<file path="config.mk">
export PLATFORM = asap7
export DESIGN_NAME = branch_sequencer
export DESIGN_NICKNAME = d
export VERILOG_FILES = /design/src/rtl/branch_sequencer.sv
export SDC_FILE = /design/constraint.sdc
export NUM_CORES = 1
export LEC_CHECK = 0
export ABC_AREA = 1
export BUFFER_PORTS_ARGS = -buffer_cell BUFx2_ASAP7_75t_R
export CAP_MARGIN = 20
export CORE_MARGIN = 2
export CORE_UTILIZATION = 45
export CORNER = BC
export DETAILED_ROUTE_END_ITERATION = 7
export PLACE_DENSITY = 0.69
export SYNTH_ARGS = -nofsm -noshare
export SYNTH_HDL_FRONTEND = slang
export SYNTH_SLANG_ARGS = --single-unit
export TNS_END_PERCENT = 50
</file>
<file path="constraint.sdc">
# times in ps, capacitances in fF
create_clock -name clock -period 400 [get_ports clock]
set_input_delay 60 -clock clock [delete_from_list [all_inputs] [get_ports clock]]
set_output_delay 60 -clock clock [all_outputs]
set_load 2 [all_outputs]
</file>
<file path="src/rtl/branch_sequencer.sv">
// ---------------------------------------------------------------------------
// branch_sequencer
//
// Control sequencer for the fetch + conditional-branch path of the RISC
// datapath. Walks T0..T6 issuing the datapath strobes, stretches the memory
// read in T1 by MEM_WAIT cycles, flags non-branch opcodes at T3 and keeps
// saturating counts of executed and taken branches.
//
// Ports:
//   clock, clear          rising-edge clock, synchronous active-high reset
//   start                 request one fetch+branch sequence (sampled in IDLE/T6)
//   ir_op                 IR[31:27] from the datapath
//   con_out               CON flip-flop output, used only in T6
//   busy                  high in every state except IDLE
//   done                  one-cycle pulse on the final cycle of a sequence
//   illegal_op            sticky flag: last sequence saw a non-branch opcode
//   pc_out .. c_out       datapath strobes
//   alu_code              ALU operation select
//   branch_count          completed branch sequences (saturating)
//   taken_count           branches taken in T6 (saturating)
// ---------------------------------------------------------------------------
module branch_sequencer #(
    parameter int         MEM_WAIT = 0,
    parameter logic [4:0] OPC_BR   = 5'b10010,
    parameter logic [4:0] ALU_INC  = 5'b11111,
    parameter logic [4:0] ALU_ADD  = 5'b00011,
    parameter int         CNT_W    = 16
) (
    input  logic             clock,
    input  logic             clear,
    input  logic             start,
    input  logic [4:0]       ir_op,
    input  logic             con_out,
    output logic             busy,
    output logic             done,
    output logic             illegal_op,
    output logic             pc_out,
    output logic             mar_in,
    output logic             z_in,
    output logic             zlo_out,
    output logic             pc_in,
    output logic             mem_read,
    output logic             mdr_in,
    output logic             mdr_out,
    output logic             ir_in,
    output logic             gra,
    output logic             r_out,
    output logic             con_in,
    output logic             y_in,
    output logic             c_out,
    output logic [4:0]       alu_code,
    output logic [CNT_W-1:0] branch_count,
    output logic [CNT_W-1:0] taken_count
);

    localparam logic [3:0] MW = 4'(MEM_WAIT);

    typedef enum logic [2:0] {
        S_IDLE, S_T0, S_T1, S_T2, S_T3, S_T4, S_T5, S_T6
    } state_t;

    state_t           state_q, state_d;
    logic [3:0]       wcnt_q, wcnt_d;
    logic             illegal_q, illegal_d;
    logic [CNT_W-1:0] branch_cnt_q, branch_cnt_d;
    logic [CNT_W-1:0] taken_cnt_q, taken_cnt_d;

    always_ff @(posedge clock) begin
        if (clear) begin
            state_q      <= S_IDLE;
            wcnt_q       <= '0;
            illegal_q    <= 1'b0;
            branch_cnt_q <= '0;
            taken_cnt_q  <= '0;
        end else begin
            state_q      <= state_d;
            wcnt_q       <= wcnt_d;
            illegal_q    <= illegal_d;
            branch_cnt_q <= branch_cnt_d;
            taken_cnt_q  <= taken_cnt_d;
        end
    end

    always_comb begin
        state_d      = state_q;
        wcnt_d       = wcnt_q;
        illegal_d    = illegal_q;
        branch_cnt_d = branch_cnt_q;
        taken_cnt_d  = taken_cnt_q;
        done         = 1'b0;
        pc_out       = 1'b0;
        mar_in       = 1'b0;
        z_in         = 1'b0;
        zlo_out      = 1'b0;
        pc_in        = 1'b0;
        mem_read     = 1'b0;
        mdr_in       = 1'b0;
        mdr_out      = 1'b0;
        ir_in        = 1'b0;
        gra          = 1'b0;
        r_out        = 1'b0;
        con_in       = 1'b0;
        y_in         = 1'b0;
        c_out        = 1'b0;
        alu_code     = 5'b0;

        case (state_q)
            S_IDLE: begin
                if (start) begin
                    state_d   = S_T0;
                    illegal_d = 1'b0;  // new sequence clears the sticky flag
                end
            end
            S_T0: begin
                pc_out   = 1'b1;
                mar_in   = 1'b1;
                z_in     = 1'b1;
                alu_code = ALU_INC;
                wcnt_d   = '0;
                state_d  = S_T1;
            end
            S_T1: begin
                // memread is held for MEM_WAIT extra cycles; MDR captures
                // only on the last one, together with the PC+1 writeback.
                mem_read = 1'b1;
                if (wcnt_q < MW) begin
                    wcnt_d = wcnt_q + 4'd1;
                end else begin
                    zlo_out = 1'b1;
                    pc_in   = 1'b1;
                    mdr_in  = 1'b1;
                    state_d = S_T2;
                end
            end
            S_T2: begin
                mdr_out = 1'b1;
                ir_in   = 1'b1;
                state_d = S_T3;
            end
            S_T3: begin
                if (ir_op == OPC_BR) begin
                    gra     = 1'b1;
                    r_out   = 1'b1;
                    con_in  = 1'b1;
                    state_d = S_T4;
                end else begin
                    // Not a branch: end early, counters left untouched.
                    done      = 1'b1;
                    illegal_d = 1'b1;
                    state_d   = S_IDLE;
                end
            end
            S_T4: begin
                pc_out  = 1'b1;
                y_in    = 1'b1;
                state_d = S_T5;
            end
            S_T5: begin
                c_out    = 1'b1;
                z_in     = 1'b1;
                alu_code = ALU_ADD;
                state_d  = S_T6;
            end
            S_T6: begin
                done = 1'b1;
                if (con_out) begin
                    zlo_out = 1'b1;
                    pc_in   = 1'b1;
                end
                if (branch_cnt_q != '1)
                    branch_cnt_d = branch_cnt_q + CNT_W'(1);
                if (con_out && (taken_cnt_q != '1))
                    taken_cnt_d = taken_cnt_q + CNT_W'(1);
                if (start) begin
                    state_d   = S_T0;  // back-to-back, no idle cycle
                    illegal_d = 1'b0;
                end else begin
                    state_d = S_IDLE;
                end
            end
            default: state_d = S_IDLE;
        endcase
    end

    assign busy         = (state_q != S_IDLE);
    assign illegal_op   = illegal_q;
    assign branch_count = branch_cnt_q;
    assign taken_count  = taken_cnt_q;

endmodule

</file>
# Word-level counts from Yosys, hierarchy flattened
# Cells that the tools add are included.
[totals]
regBits = 36
inputBits = 9
out_inout_bits = 54
wordCells = 50
[op_classes]
n_addsub = 2
eq_ne = 13
mux = 21
reduce_logical = 10
[ops]
columns = ["operator", "count"]
rows = [
  ["$add A16 B1 Y16 const B", 2],
  ["$ne A16 B16 Y1 const B", 2],
  ["$pmux W3 S8", 1],
  ["$mux W1", 14],
  ["$eq A3 B3 Y1 const B", 4],
  ["$pmux W5 S2", 1],
  ["$eq A3 B2 Y1 const B", 2],
  ["$mux W3", 2],
  ["$pmux W1 S2", 3],
  ["$reduce_or A2 Y1", 3],
  ["$eq A5 B5 Y1 const B", 1],
  ["$ne A2 B2 Y1 const B", 2],
  ["$reduce_and A2 Y1", 2],
  ["$eq A3 B1 Y1 const B", 1],
  ["$logic_not A3 Y1", 1],
  ["$reduce_and A3 Y1", 1],
  ["$reduce_bool A3 Y1", 1],
  ["$ne A2 B1 Y1 const B", 1],
  ["$reduce_bool A2 Y1", 1],
  ["$logic_and A1 B1 Y1", 1],
]

# Longest topological paths before layout
# Gate-level depths: netlist of the first run.
[logic_depth]
ltp_word = 4
ltp_mapped = 8
ltp_nobuf = 8

# Least setup slack after synthesis of the first run
# OpenSTA, ideal clock, no wires.
[synth_timing]
path_kind = "input port to output port"
from = "in ir_op[1]"
to = "out gra"
t_arrival_ps = 142.3
path_slack_ps = 197.7
path_stages = 6
n_path_buf = 1
cell_sequence = "INVx1 > OR4x1 > NOR2x1 > NAND2x1 > INVx1 > BUFx2"
[synth_via]
elab_chain_len = 3
[synth_lines]
columns = ["item", "line_no", "text"]
rows = [
  ["start, declared", "32", "input logic [4:0] ir_op,"],
  ["$eq A5 B5 Y1", "141", "if (ir_op == OPC_BR) begin"],
  ["$mux W1 (2 in a row)", "n/a", ""],
  ["end, declared", "46", "output logic gra,"],
]
# No other way between the ends.

# Worst setup path in the final report of the first run
[layout_timing]
from = "reg state_q[1]"
to = "out done"
[layout_via]
elab_chain_len = 2
[layout_lines]
columns = ["item", "line_no", "text"]
rows = [
  ["start, declared", "62", "state_t state_q, state_d;"],
  ["start signal, assigned", "76", "state_q <= state_d;"],
  ["$eq A3 B3 Y1", "107", "case (state_q)"],
  ["$pmux W1 S2 *", "107", ""],
  ["end, declared", "35", "output logic done,"],
]
# Every way passes the cells marked *; elsewhere a longest branch is shown, timed or not.

==> run summary, run 1 <==
Fillers -> 434
Primary FF master, synth -> DFFHQNx1
IO buf count -> 62
main combinational cell family by area after synthesis -> simple AND/OR/NAND/NOR gates
DRT Pass-1 Iters -> 2
CTS resizes -> 0
largest net degree at the start of global routing -> 19
via count -> 2452
post-route insts no fill -> 425
crit-path max FO -> 6
Inserted Clock Buffers -> 5
switching power -> 77.4 uW
worst-margin pin slew -> 107 ps
combinational share of power -> 19.2%
Die Footprint -> 163 sq um
# placed instances -> 417
GR Util M2 -> 10.7%
Final setup viols -> 0
post-DR vias/cell -> 5.77
CP max stage delay -> 55 ps
sequential area share after synthesis -> 30.4%
number of placement rows -> 31
cells after synthesis -> 306
Final Max Tran Viols -> 0
worst vdd ir -> 1.43 mV
Fin Clk Skew -> 3.20 ps
top post-synthesis cells by count -> NOR2x1, INVx1, NAND2x1
Internal Pwr Total -> 190 uW
Critical Path Sink Type -> output port
number of distinct library cells after synthesis -> 25
multi-input combinational cell area -> 20.1 sq um
critical path class -> reg2out
power density cells -> 6590 nW/um^2
CP endpoint -> done
Hold-fix buffers, CTS -> 0
sw frac -> 29.0%
top-count cell post-synth -> NOR2x1
Sink Count -> 36
simple-gate share of the synthesized area -> 35.6%
clock-pin slew on the worst setup and hold paths -> 23 ps
XOR/XNOR Fraction of Synth Area -> 2.79%
ratio of cells with drive above 1 in the final layout -> 29.2%
M4 Use GR -> 2.27%
synth top area cells -> DFFHQNx1, NOR2x1, NAND2x1
GR peak layer -> M2
Post-synth ARST share -> 0%
Util after Layout -> 55.7%
max_cap viols -> 0
n_diodes -> 0
Die H -> 12.8 microns
Starting Density -> 47.4%
unrepaired setup endpoints after global routing -> false
Syn. warnings -> 1
Avg WL per Cell -> 1.56 microns
minimum clock period -> 246 ps
RR Startpoint -> taken_count[0]
reg2reg end -> taken_count[14]
post-synth top area share -> 30.4%
Total GRT Usage -> 5.07%
relative slew slack -> 66.5%
first-pass GRT wire length -> 1090 microns
M3 Use GR -> 10.3%
largest area contributor in the netlist -> DFFHQNx1
CTS Buffer Depth -> 2
Adder-Cell Fraction of Synth Area -> 0%
worst path cell trace -> NOR2x1, AND2x2, INVx2, NAND2x1, BUFx2
Worst path depth -> 5
post-route setup TNS -> 0 ps
average cell area after synthesis -> 0.113 sq um
Mapped Area -> 34.5 sq um
compound-gate portion of the synthesized area -> 20.0%
Skew-Pair Late Insertion Delay -> 38 ps
clock share of power -> 27.7%
Top delay family on crit path -> simple AND/OR/NAND/NOR gates
Reg2Reg Depth -> 8
Final Cycle Share -> 61.6%
min-delay worst type -> reg2reg
critical path launch point -> state_q[1]
WP buf/inv -> 2
Synth-to-Final Area Change -> 17.4%
vias in the first global route -> 2387
Routed WL -> 663 microns
# DRC -> 0
status -> completed
Root Driver -> BUFx2
flop-to-flop setup slack -> 183 ps
die width -> 12.8 microns
Post-CTS Setup Inserts -> 0
core area -> 72.8 sq um
Iteration-0 DRC Markers -> 94
Worst Path Arrival -> 186 ps
ANT nets after route -> 0
TritonCTS clock tree -> built
#FFs+latches synth -> 36
CP Data Required Time -> 340 ps
grt ovf -> 0
startpoint types -> register
CP max stage cell -> DFFHQNx1
Flop pwr share -> 53.0%
# nets final -> 371
RD Place Congestion -> 0.558
hpwl dp -> 563 microns
area occupied by registers -> 10.5 sq um
H-Tree Depth -> 2
Leakage Power -> 23.7 nW
final hold violations -> 0
Post-Syn Nets -> 315
fmax -> 4.06 GHz
num ports -> 63
-- placed cells by master, fill, tap and decap left out --
cell type  count
BUFx2         69
NOR2x1        53
INVx1         51
NAND2x1       44
DFFHQNx1      36
AOI21x1       29
OAI21x1       16
AND3x1        11
AND2x2        10
AO21x1         7
XOR2x2         6
INVx2          4
NOR2x2         4
OA21x2         4
NOR3x1         3
AOI211x1       3
NAND2x2        2
NAND3x1        2
BUFx6f         2
OR3x1          1
OR4x1          1
INVx3          1
OR2x2          1
OA211x2        1
BUFx4f         1
BUFx3          1
-- area by class of cell --
| type | count | area share, % |
|---|---|---|
| repair buffers | 65 | 12.1 |
| clock buffers | 8 | 1.55 |
| flip-flops and latches | 36 | 25.9 |
| well taps | 62 | 4.46 |
| inverters | 56 | 6.26 |
| multi-input cells | 198 | 49.7 |
-- stage by stage --
step                      power, mW  setup WS (ps)  hold slack (ps)  area (sq um)
after global routing          0.275            146             44.1          40.5
after floorplan               0.186            198             38.9          34.5
after detailed placement      0.199            180             40.4          39.9
final                         0.267            154             41.3          40.5
after global placement        0.199            163             40.3          39.6
after CTS                     0.268            153             41.1          40.5
-- power by group through the flow --
stage	logic, mW	registers (mW)	clock network [mW]
final	0.0514	0.142	0.0741
after global routing	0.0539	0.142	0.0791
after CTS	0.0521	0.142	0.0748
after detailed placement	0.0520	0.147	0
after global placement	0.0518	0.147	0
after floorplan	0.0394	0.147	0
-- how the worst min path moves through the flow --
| stage | startpoint | end | cells past startpoint |
|---|---|---|---|
| 2_1_floorplan | taken_count[10] | taken_count[10] | 1 |
| 3_3_place_gp | taken_count[15] | taken_count[15] | 1 |
| 3_5_place_dp | taken_count[15] | taken_count[15] | 1 |
| 4_1_cts | taken_count[15] | taken_count[15] | 1 |
| 5_1_grt | taken_count[15] | taken_count[15] | 1 |
| 6_report | taken_count[15] | taken_count[15] | 1 |
-- routing by layer --
layer | wire length [microns] | vias up | share of wire [%]
M7 | 0 | - | 0
M6 | 0 | 0 | 0
M5 | 31 | 0 | 4.7
M4 | 53 | 50 | 8.0
M3 | 318 | 111 | 48
M2 | 260 | 1251 | 39
M1 | - | 1040 | -
-- state kept, by name, summed over array words and instances (netlist names) --
| name | count |
|---|---|
| branch_count | 16 |
| illegal_op | 1 |
| state_q | 3 |
| taken_count | 16 |
-- logic make-up after synthesis --
logic type	count (synthesis)
xor gates and xnor gates	6
DFF	36
and+or+nand+nor	132
buffers and inverters	72
AOI/OAI and AO/OA	60
Power figures use the tool's default switching activity.
==> run 2, diff against run 1 <==
--- a/config.mk
+++ b/config.mk
@@ -12,7 +12,7 @@
 export CORE_UTILIZATION = 45
 export CORNER = BC
 export DETAILED_ROUTE_END_ITERATION = 7
-export PLACE_DENSITY = 0.69
+export PLACE_DENSITY = 0.71
 export SYNTH_ARGS = -nofsm -noshare
 export SYNTH_HDL_FRONTEND = slang
 export SYNTH_SLANG_ARGS = --single-unit
==> constraint.sdc (replaced) <==
# times in ps, capacitances in fF
create_clock -name clock -period 200 [get_ports clock]
set_input_delay 30 -clock clock [delete_from_list [all_inputs] [get_ports clock]]
set_output_delay 30 -clock clock [all_outputs]
set_load 2 [all_outputs]
==> run summary, run 2 (synthesis results as in run 1) <==
critical path class -> reg2out
Synth-to-Final Area Change -> 23.4%
relative slew slack -> 80.9%
Leakage Power -> 26.3 nW
Starting Density -> 47.4%
Fillers -> 419
most used cell, CP -> BUFx3
# nets final -> 389
hpwl dp -> 574 microns
Flop pwr share -> 49.3%
ANT nets after route -> 0
number of placement rows -> 31
core area -> 72.8 sq um
post-route setup TNS -> 0 ps
Root Driver -> BUFx2
Hold-fix buffers, CTS -> 0
switching power -> 164 uW
min-delay worst type -> in2reg
CTS Buffer Depth -> 2
Inserted Clock Buffers -> 5
CP endpoint -> alu_code[0]
reg2reg end -> taken_count[7]
grt ovf -> 0
clock share of power -> 26.3%
WL M4 -> 45 microns
power density cells -> 13300 nW/um^2
Critical Path Sink Type -> output port
commonest non-fill, non-tap cells in the layout -> BUFx2, NOR2x1, INVx1
RR Startpoint -> taken_count[1]
startpoint types -> register
n_diodes -> 0
Final Max Tran Viols -> 0
fmax -> 5.03 GHz
wire length on M2 -> 259 microns
via count -> 2523
critical path launch point -> state_q[0]
worst vdd ir -> 3.78 mV
vias in the first global route -> 2403
die width -> 12.8 microns
final hold violations -> 0
RD Place Congestion -> 0.547
Die Footprint -> 163 sq um
CP max stage delay -> 44 ps
ratio of cells with drive above 1 in the final layout -> 34.4%
Iteration-0 DRC Markers -> 27
Routed WL -> 690 microns
leading cell type in the layout, fill and taps excluded -> BUFx2
IO buf count -> 62
first-pass GRT wire length -> 1130 microns
unrepaired setup endpoints after global routing -> true
Final Cycle Share -> 99.4%
TritonCTS clock tree -> built
Avg WL per Cell -> 1.56 microns
Worst Path Arrival -> 169 ps
Total GRT Usage -> 5.20%
combinational share of power -> 24.4%
Design Area, Final -> 42.6 sq um
Sink Count -> 36
DRT Pass-1 Iters -> 2
CP max stage cell -> DFFHQNx1
Reg2Reg Depth -> 8
flop-to-flop setup slack -> 8 ps
sw frac -> 29.0%
CP Data Required Time -> 170 ps
crit-path max FO -> 5
max_cap viols -> 0
Internal Pwr Total -> 402 uW
worst path cell trace -> BUFx3, INVx3, AND3x4, AO21x1, BUFx3
num ports -> 63
Fin Clk Skew -> 2.90 ps
area after detailed placement -> 40.9 sq um
# DRC -> 0
minimum clock period -> 199 ps
post-DR vias/cell -> 5.70
Die H -> 12.8 microns
worst-margin pin slew -> 61.2 ps
clock-pin slew on the worst setup and hold paths -> 23 ps
Final setup viols -> 0
largest net degree at the start of global routing -> 18
H-Tree Depth -> 2
WL M3 -> 343 microns
status -> completed
Skew-Pair Late Insertion Delay -> 38 ps
[run 2: how the worst min path moves through the flow]
| stage | startpoint | endpoint | slack, ps | cells past startpoint |
|---|---|---|---|---|
| 6_report | start | illegal_op | 20 | 4 |
| 5_1_grt | start | illegal_op | 19 | 4 |
| 4_1_cts | start | illegal_op | 19 | 4 |
| 3_5_place_dp | taken_count[15] | taken_count[15] | 40 | 1 |
| 3_3_place_gp | taken_count[15] | taken_count[15] | 40 | 1 |
| 2_1_floorplan | taken_count[10] | taken_count[10] | 39 | 1 |
[run 2: layer usage]
| layer | vias to the layer above | GRT usage (%) |
|---|---|---|
| M1 | 1076 | - |
| M2 | 1286 | 10.3 |
| M3 | 105 | 10.9 |
| M4 | 54 | 2.17 |
| M5 | 2 | 1.76 |
| M6 | 0 | 0 |
| M7 | - | 0 |
[run 2: layout make-up]
type,count,area (sq um),area share (%)
flip-flops and latches,36,10.5,24.7
well taps,62,1.81,4.24
clock buffers,8,0.627,1.47
inverters,56,2.61,6.13
repair buffers,83,6.49,15.2
multi-input cells,198,20.6,48.3
[run 2: through the flow]
stage          hold WS, ps  std cells  setup WS (ps)  utilization, %  total power [mW]
5_1_grt               19.2        443          -5.09            58.5             0.581
6_report              19.9        443           1.14            58.5             0.566
2_1_floorplan         38.9        306           9.33               -             0.373
3_5_place_dp          40.4        429           5.76            56.2             0.404
3_3_place_gp          40.0        429           8.81            56.2             0.404
4_1_cts               18.7        438          -2.16            57.4             0.548
[run 2: what timing repair did]
item / in CTS / in global routing
gates resized for setup: 6 / 11
setup buffers: 1 / 5
endpoints found under the setup margin: 9 / 10
cloned: 0 / 0
pin swaps: 1 / 4
[run 2: critical path, delay by kind of cell, from the launching register on]
family                 cells  cell delay, ps
AO/OA/AOI/OAI              1              20
flip-flops                 1              44
AND/OR/NAND/NOR            1              19
buffers and inverters      3              47
[run 2: power groups by stage]
stage | logic (mW) | clock network, mW | registers (mW)
2_1_floorplan | 0.0788 | 0 | 0.294
3_3_place_gp | 0.113 | 0 | 0.290
3_5_place_dp | 0.114 | 0 | 0.290
4_1_cts | 0.119 | 0.150 | 0.279
5_1_grt | 0.144 | 0.158 | 0.279
6_report | 0.138 | 0.149 | 0.279
==> run 3, diff against run 2 <==
--- a/config.mk
+++ b/config.mk
@@ -5,14 +5,13 @@
 export SDC_FILE = /design/constraint.sdc
 export NUM_CORES = 1
 export LEC_CHECK = 0
-export ABC_AREA = 1
 export BUFFER_PORTS_ARGS = -buffer_cell BUFx2_ASAP7_75t_R
 export CAP_MARGIN = 20
 export CORE_MARGIN = 2
 export CORE_UTILIZATION = 45
 export CORNER = BC
 export DETAILED_ROUTE_END_ITERATION = 7
-export PLACE_DENSITY = 0.71
+export PLACE_DENSITY = 0.73
 export SYNTH_ARGS = -nofsm -noshare
 export SYNTH_HDL_FRONTEND = slang
 export SYNTH_SLANG_ARGS = --single-unit
==> run summary, run 3 <==
status -> completed
startpoint types -> register
Routed WL -> 641 microns
wire length on M2 -> 221 microns
WP buf/inv -> 3
CP Data Required Time -> 170 ps
Hold-fix buffers, CTS -> 0
ANT nets after route -> 0
min-delay worst type -> in2reg
cells after synthesis -> 242
DRT Pass-1 Iters -> 6
Root Driver -> BUFx2
Mapped Area -> 28.7 sq um
Sink Count -> 36
Total GRT Usage -> 5.34%
flop-to-flop setup slack -> 8 ps
multi-input combinational cell area -> 15.1 sq um
leading cell type in the layout, fill and taps excluded -> BUFx2
Inserted Clock Buffers -> 5
minimum clock period -> 199 ps
sequential area share after synthesis -> 36.6%
#FFs+latches synth -> 36
Top delay family on crit path -> buffers and inverters
number of distinct library cells after synthesis -> 31
Primary FF master, synth -> DFFHQNx1
Final setup viols -> 0
number of placement rows -> 28
worst vdd ir -> 3.87 mV
most used cell, CP -> BUFx3
Syn. warnings -> 1
worst path cell trace -> BUFx3, INVx4, OR4x1, NAND2x2, BUFx3
CP max stage cell -> DFFHQNx1
Fin Clk Skew -> 3.63 ps
Post-synth ARST share -> 0%
RD Place Congestion -> 0.536
Starting Density -> 48.1%
core area -> 59.6 sq um
largest area contributor in the netlist -> DFFHQNx1
largest net degree at the start of global routing -> 20
clock-pin slew on the worst setup and hold paths -> 24 ps
Skew-Pair Late Insertion Delay -> 38 ps
Critical Path Sink Type -> output port
Design Area, Final -> 37.5 sq um
vias in the first global route -> 2223
WL M4 -> 52 microns
post-synth top area share -> 36.6%
CP max stage delay -> 43 ps
Worst Path Arrival -> 169 ps
average cell area after synthesis -> 0.118 sq um
TritonCTS clock tree -> built
critical path class -> reg2out
relative slew slack -> 85.2%
Final Max Tran Viols -> 0
top post-synthesis cells by count -> INVx1, DFFHQNx1, AND3x1, BUFx2
# DRC -> 0
# nets final -> 334
top-count cell post-synth -> INVx1
Iteration-0 DRC Markers -> 46
post-route insts no fill -> 381
CTS Buffer Depth -> 2
Leakage Power -> 26.7 nW
worst-margin pin slew -> 47.5 ps
unrepaired setup endpoints after global routing -> true
ratio of cells with drive above 1 in the final layout -> 49.8%
H-Tree Depth -> 2
crit-path max FO -> 6
WL M3 -> 324 microns
Synth-to-Final Area Change -> 30.8%
n_diodes -> 0
grt ovf -> 0
Die Footprint -> 143 sq um
hpwl dp -> 518 microns
via count -> 2284
Fillers -> 361
area after detailed placement -> 35.4 sq um
final hold violations -> 0
Post-Syn Nets -> 251
commonest non-fill, non-tap cells in the layout -> BUFx2, INVx1, DFFHQNx1
# placed instances -> 366
Avg WL per Cell -> 1.68 microns
max_cap viols -> 0
Final Cycle Share -> 99.5%
synth top area cells -> DFFHQNx1, INVx1, AND3x1
post-DR vias/cell -> 5.99
num ports -> 63
Die H -> 12.0 microns
area occupied by registers -> 10.5 sq um
die width -> 12.0 microns
fmax -> 5.03 GHz
IO buf count -> 62
first-pass GRT wire length -> 1020 microns
power density cells -> 13200 nW/um^2
## run 3: what timing repair did
item	in CTS	in global routing
endpoints found under the setup margin	15	6
setup buffers	4	4
gates cloned	0	0
pin swaps	0	6
resized for setup	5	11
## run 3: kinds of logic (layout without fill, tap and decap cells)
kind of cell | after synthesis | in the layout | synth area share, %
AO/OA/AOI/OAI | 40 | 40 | 15.4
XOR/XNOR | 8 | 8 | 4.53
buffers and inverters | 64 | 147 | 12.2
flip-flops | 36 | 36 | 36.6
AND/OR/NAND/NOR | 94 | 94 | 31.3
## run 3: through the flow
| step | power, mW | setup TNS, ps | worst slack (ps) | utilization, % | hold WS (ps) |
|---|---|---|---|---|---|
| final | 0.496 | 0 | 1.02 | 62.9 | 11.4 |
| after detailed placement | 0.338 | 0 | 11.5 | 59.4 | 39.3 |
| after CTS | 0.495 | 0 | 0.195 | 61.4 | 10.7 |
| after floorplan | 0.324 | 0 | 9.38 | - | 37.3 |
| after global placement | 0.338 | 0 | 13.4 | 59.4 | 38.9 |
| after global routing | 0.511 | -15.6 | -5.60 | 62.9 | 11.6 |
## run 3: cell type report
class                      instances  share of cell area [%]
sequential                        36                    28.0
clock buffer                       7                    1.79
tap                               56                    4.36
timing repair buffer              93                    19.7
inverter                          47                    5.72
multi-input combinational        142                    40.4
## run 3: layer usage
layer	vias to the layer above	GRT usage, %	share of wire [%]
M6	0	0	0
M7	-	0	0
M5	0	2.57	6.7
M4	51	2.02	8.1
M2	1151	10.0	34
M3	124	11.3	51
M1	958	-	-
## run 3: path summary, 6_finish.rpt
kind                        start          endpoint  cells after the start
hold / removal              start        illegal_op                      3
setup reg to reg       state_q[1]  branch_count[12]                      6
setup / recovery       state_q[1]              done                      5
hold reg to reg   taken_count[15]   taken_count[15]                      1
## run 3: worst min-delay path, cell delays in order
cell and delay, ps:
BUFx2 11, OA21x2 13, AOI211x1 7
## run 3: where the power goes
part           total [mW]  internal, mW  leakage [nW]  switching (mW)
registers           0.272         0.271          5.93        0.000981
logic              0.0637        0.0315          20.3          0.0322
clock network       0.160        0.0738         0.489          0.0861
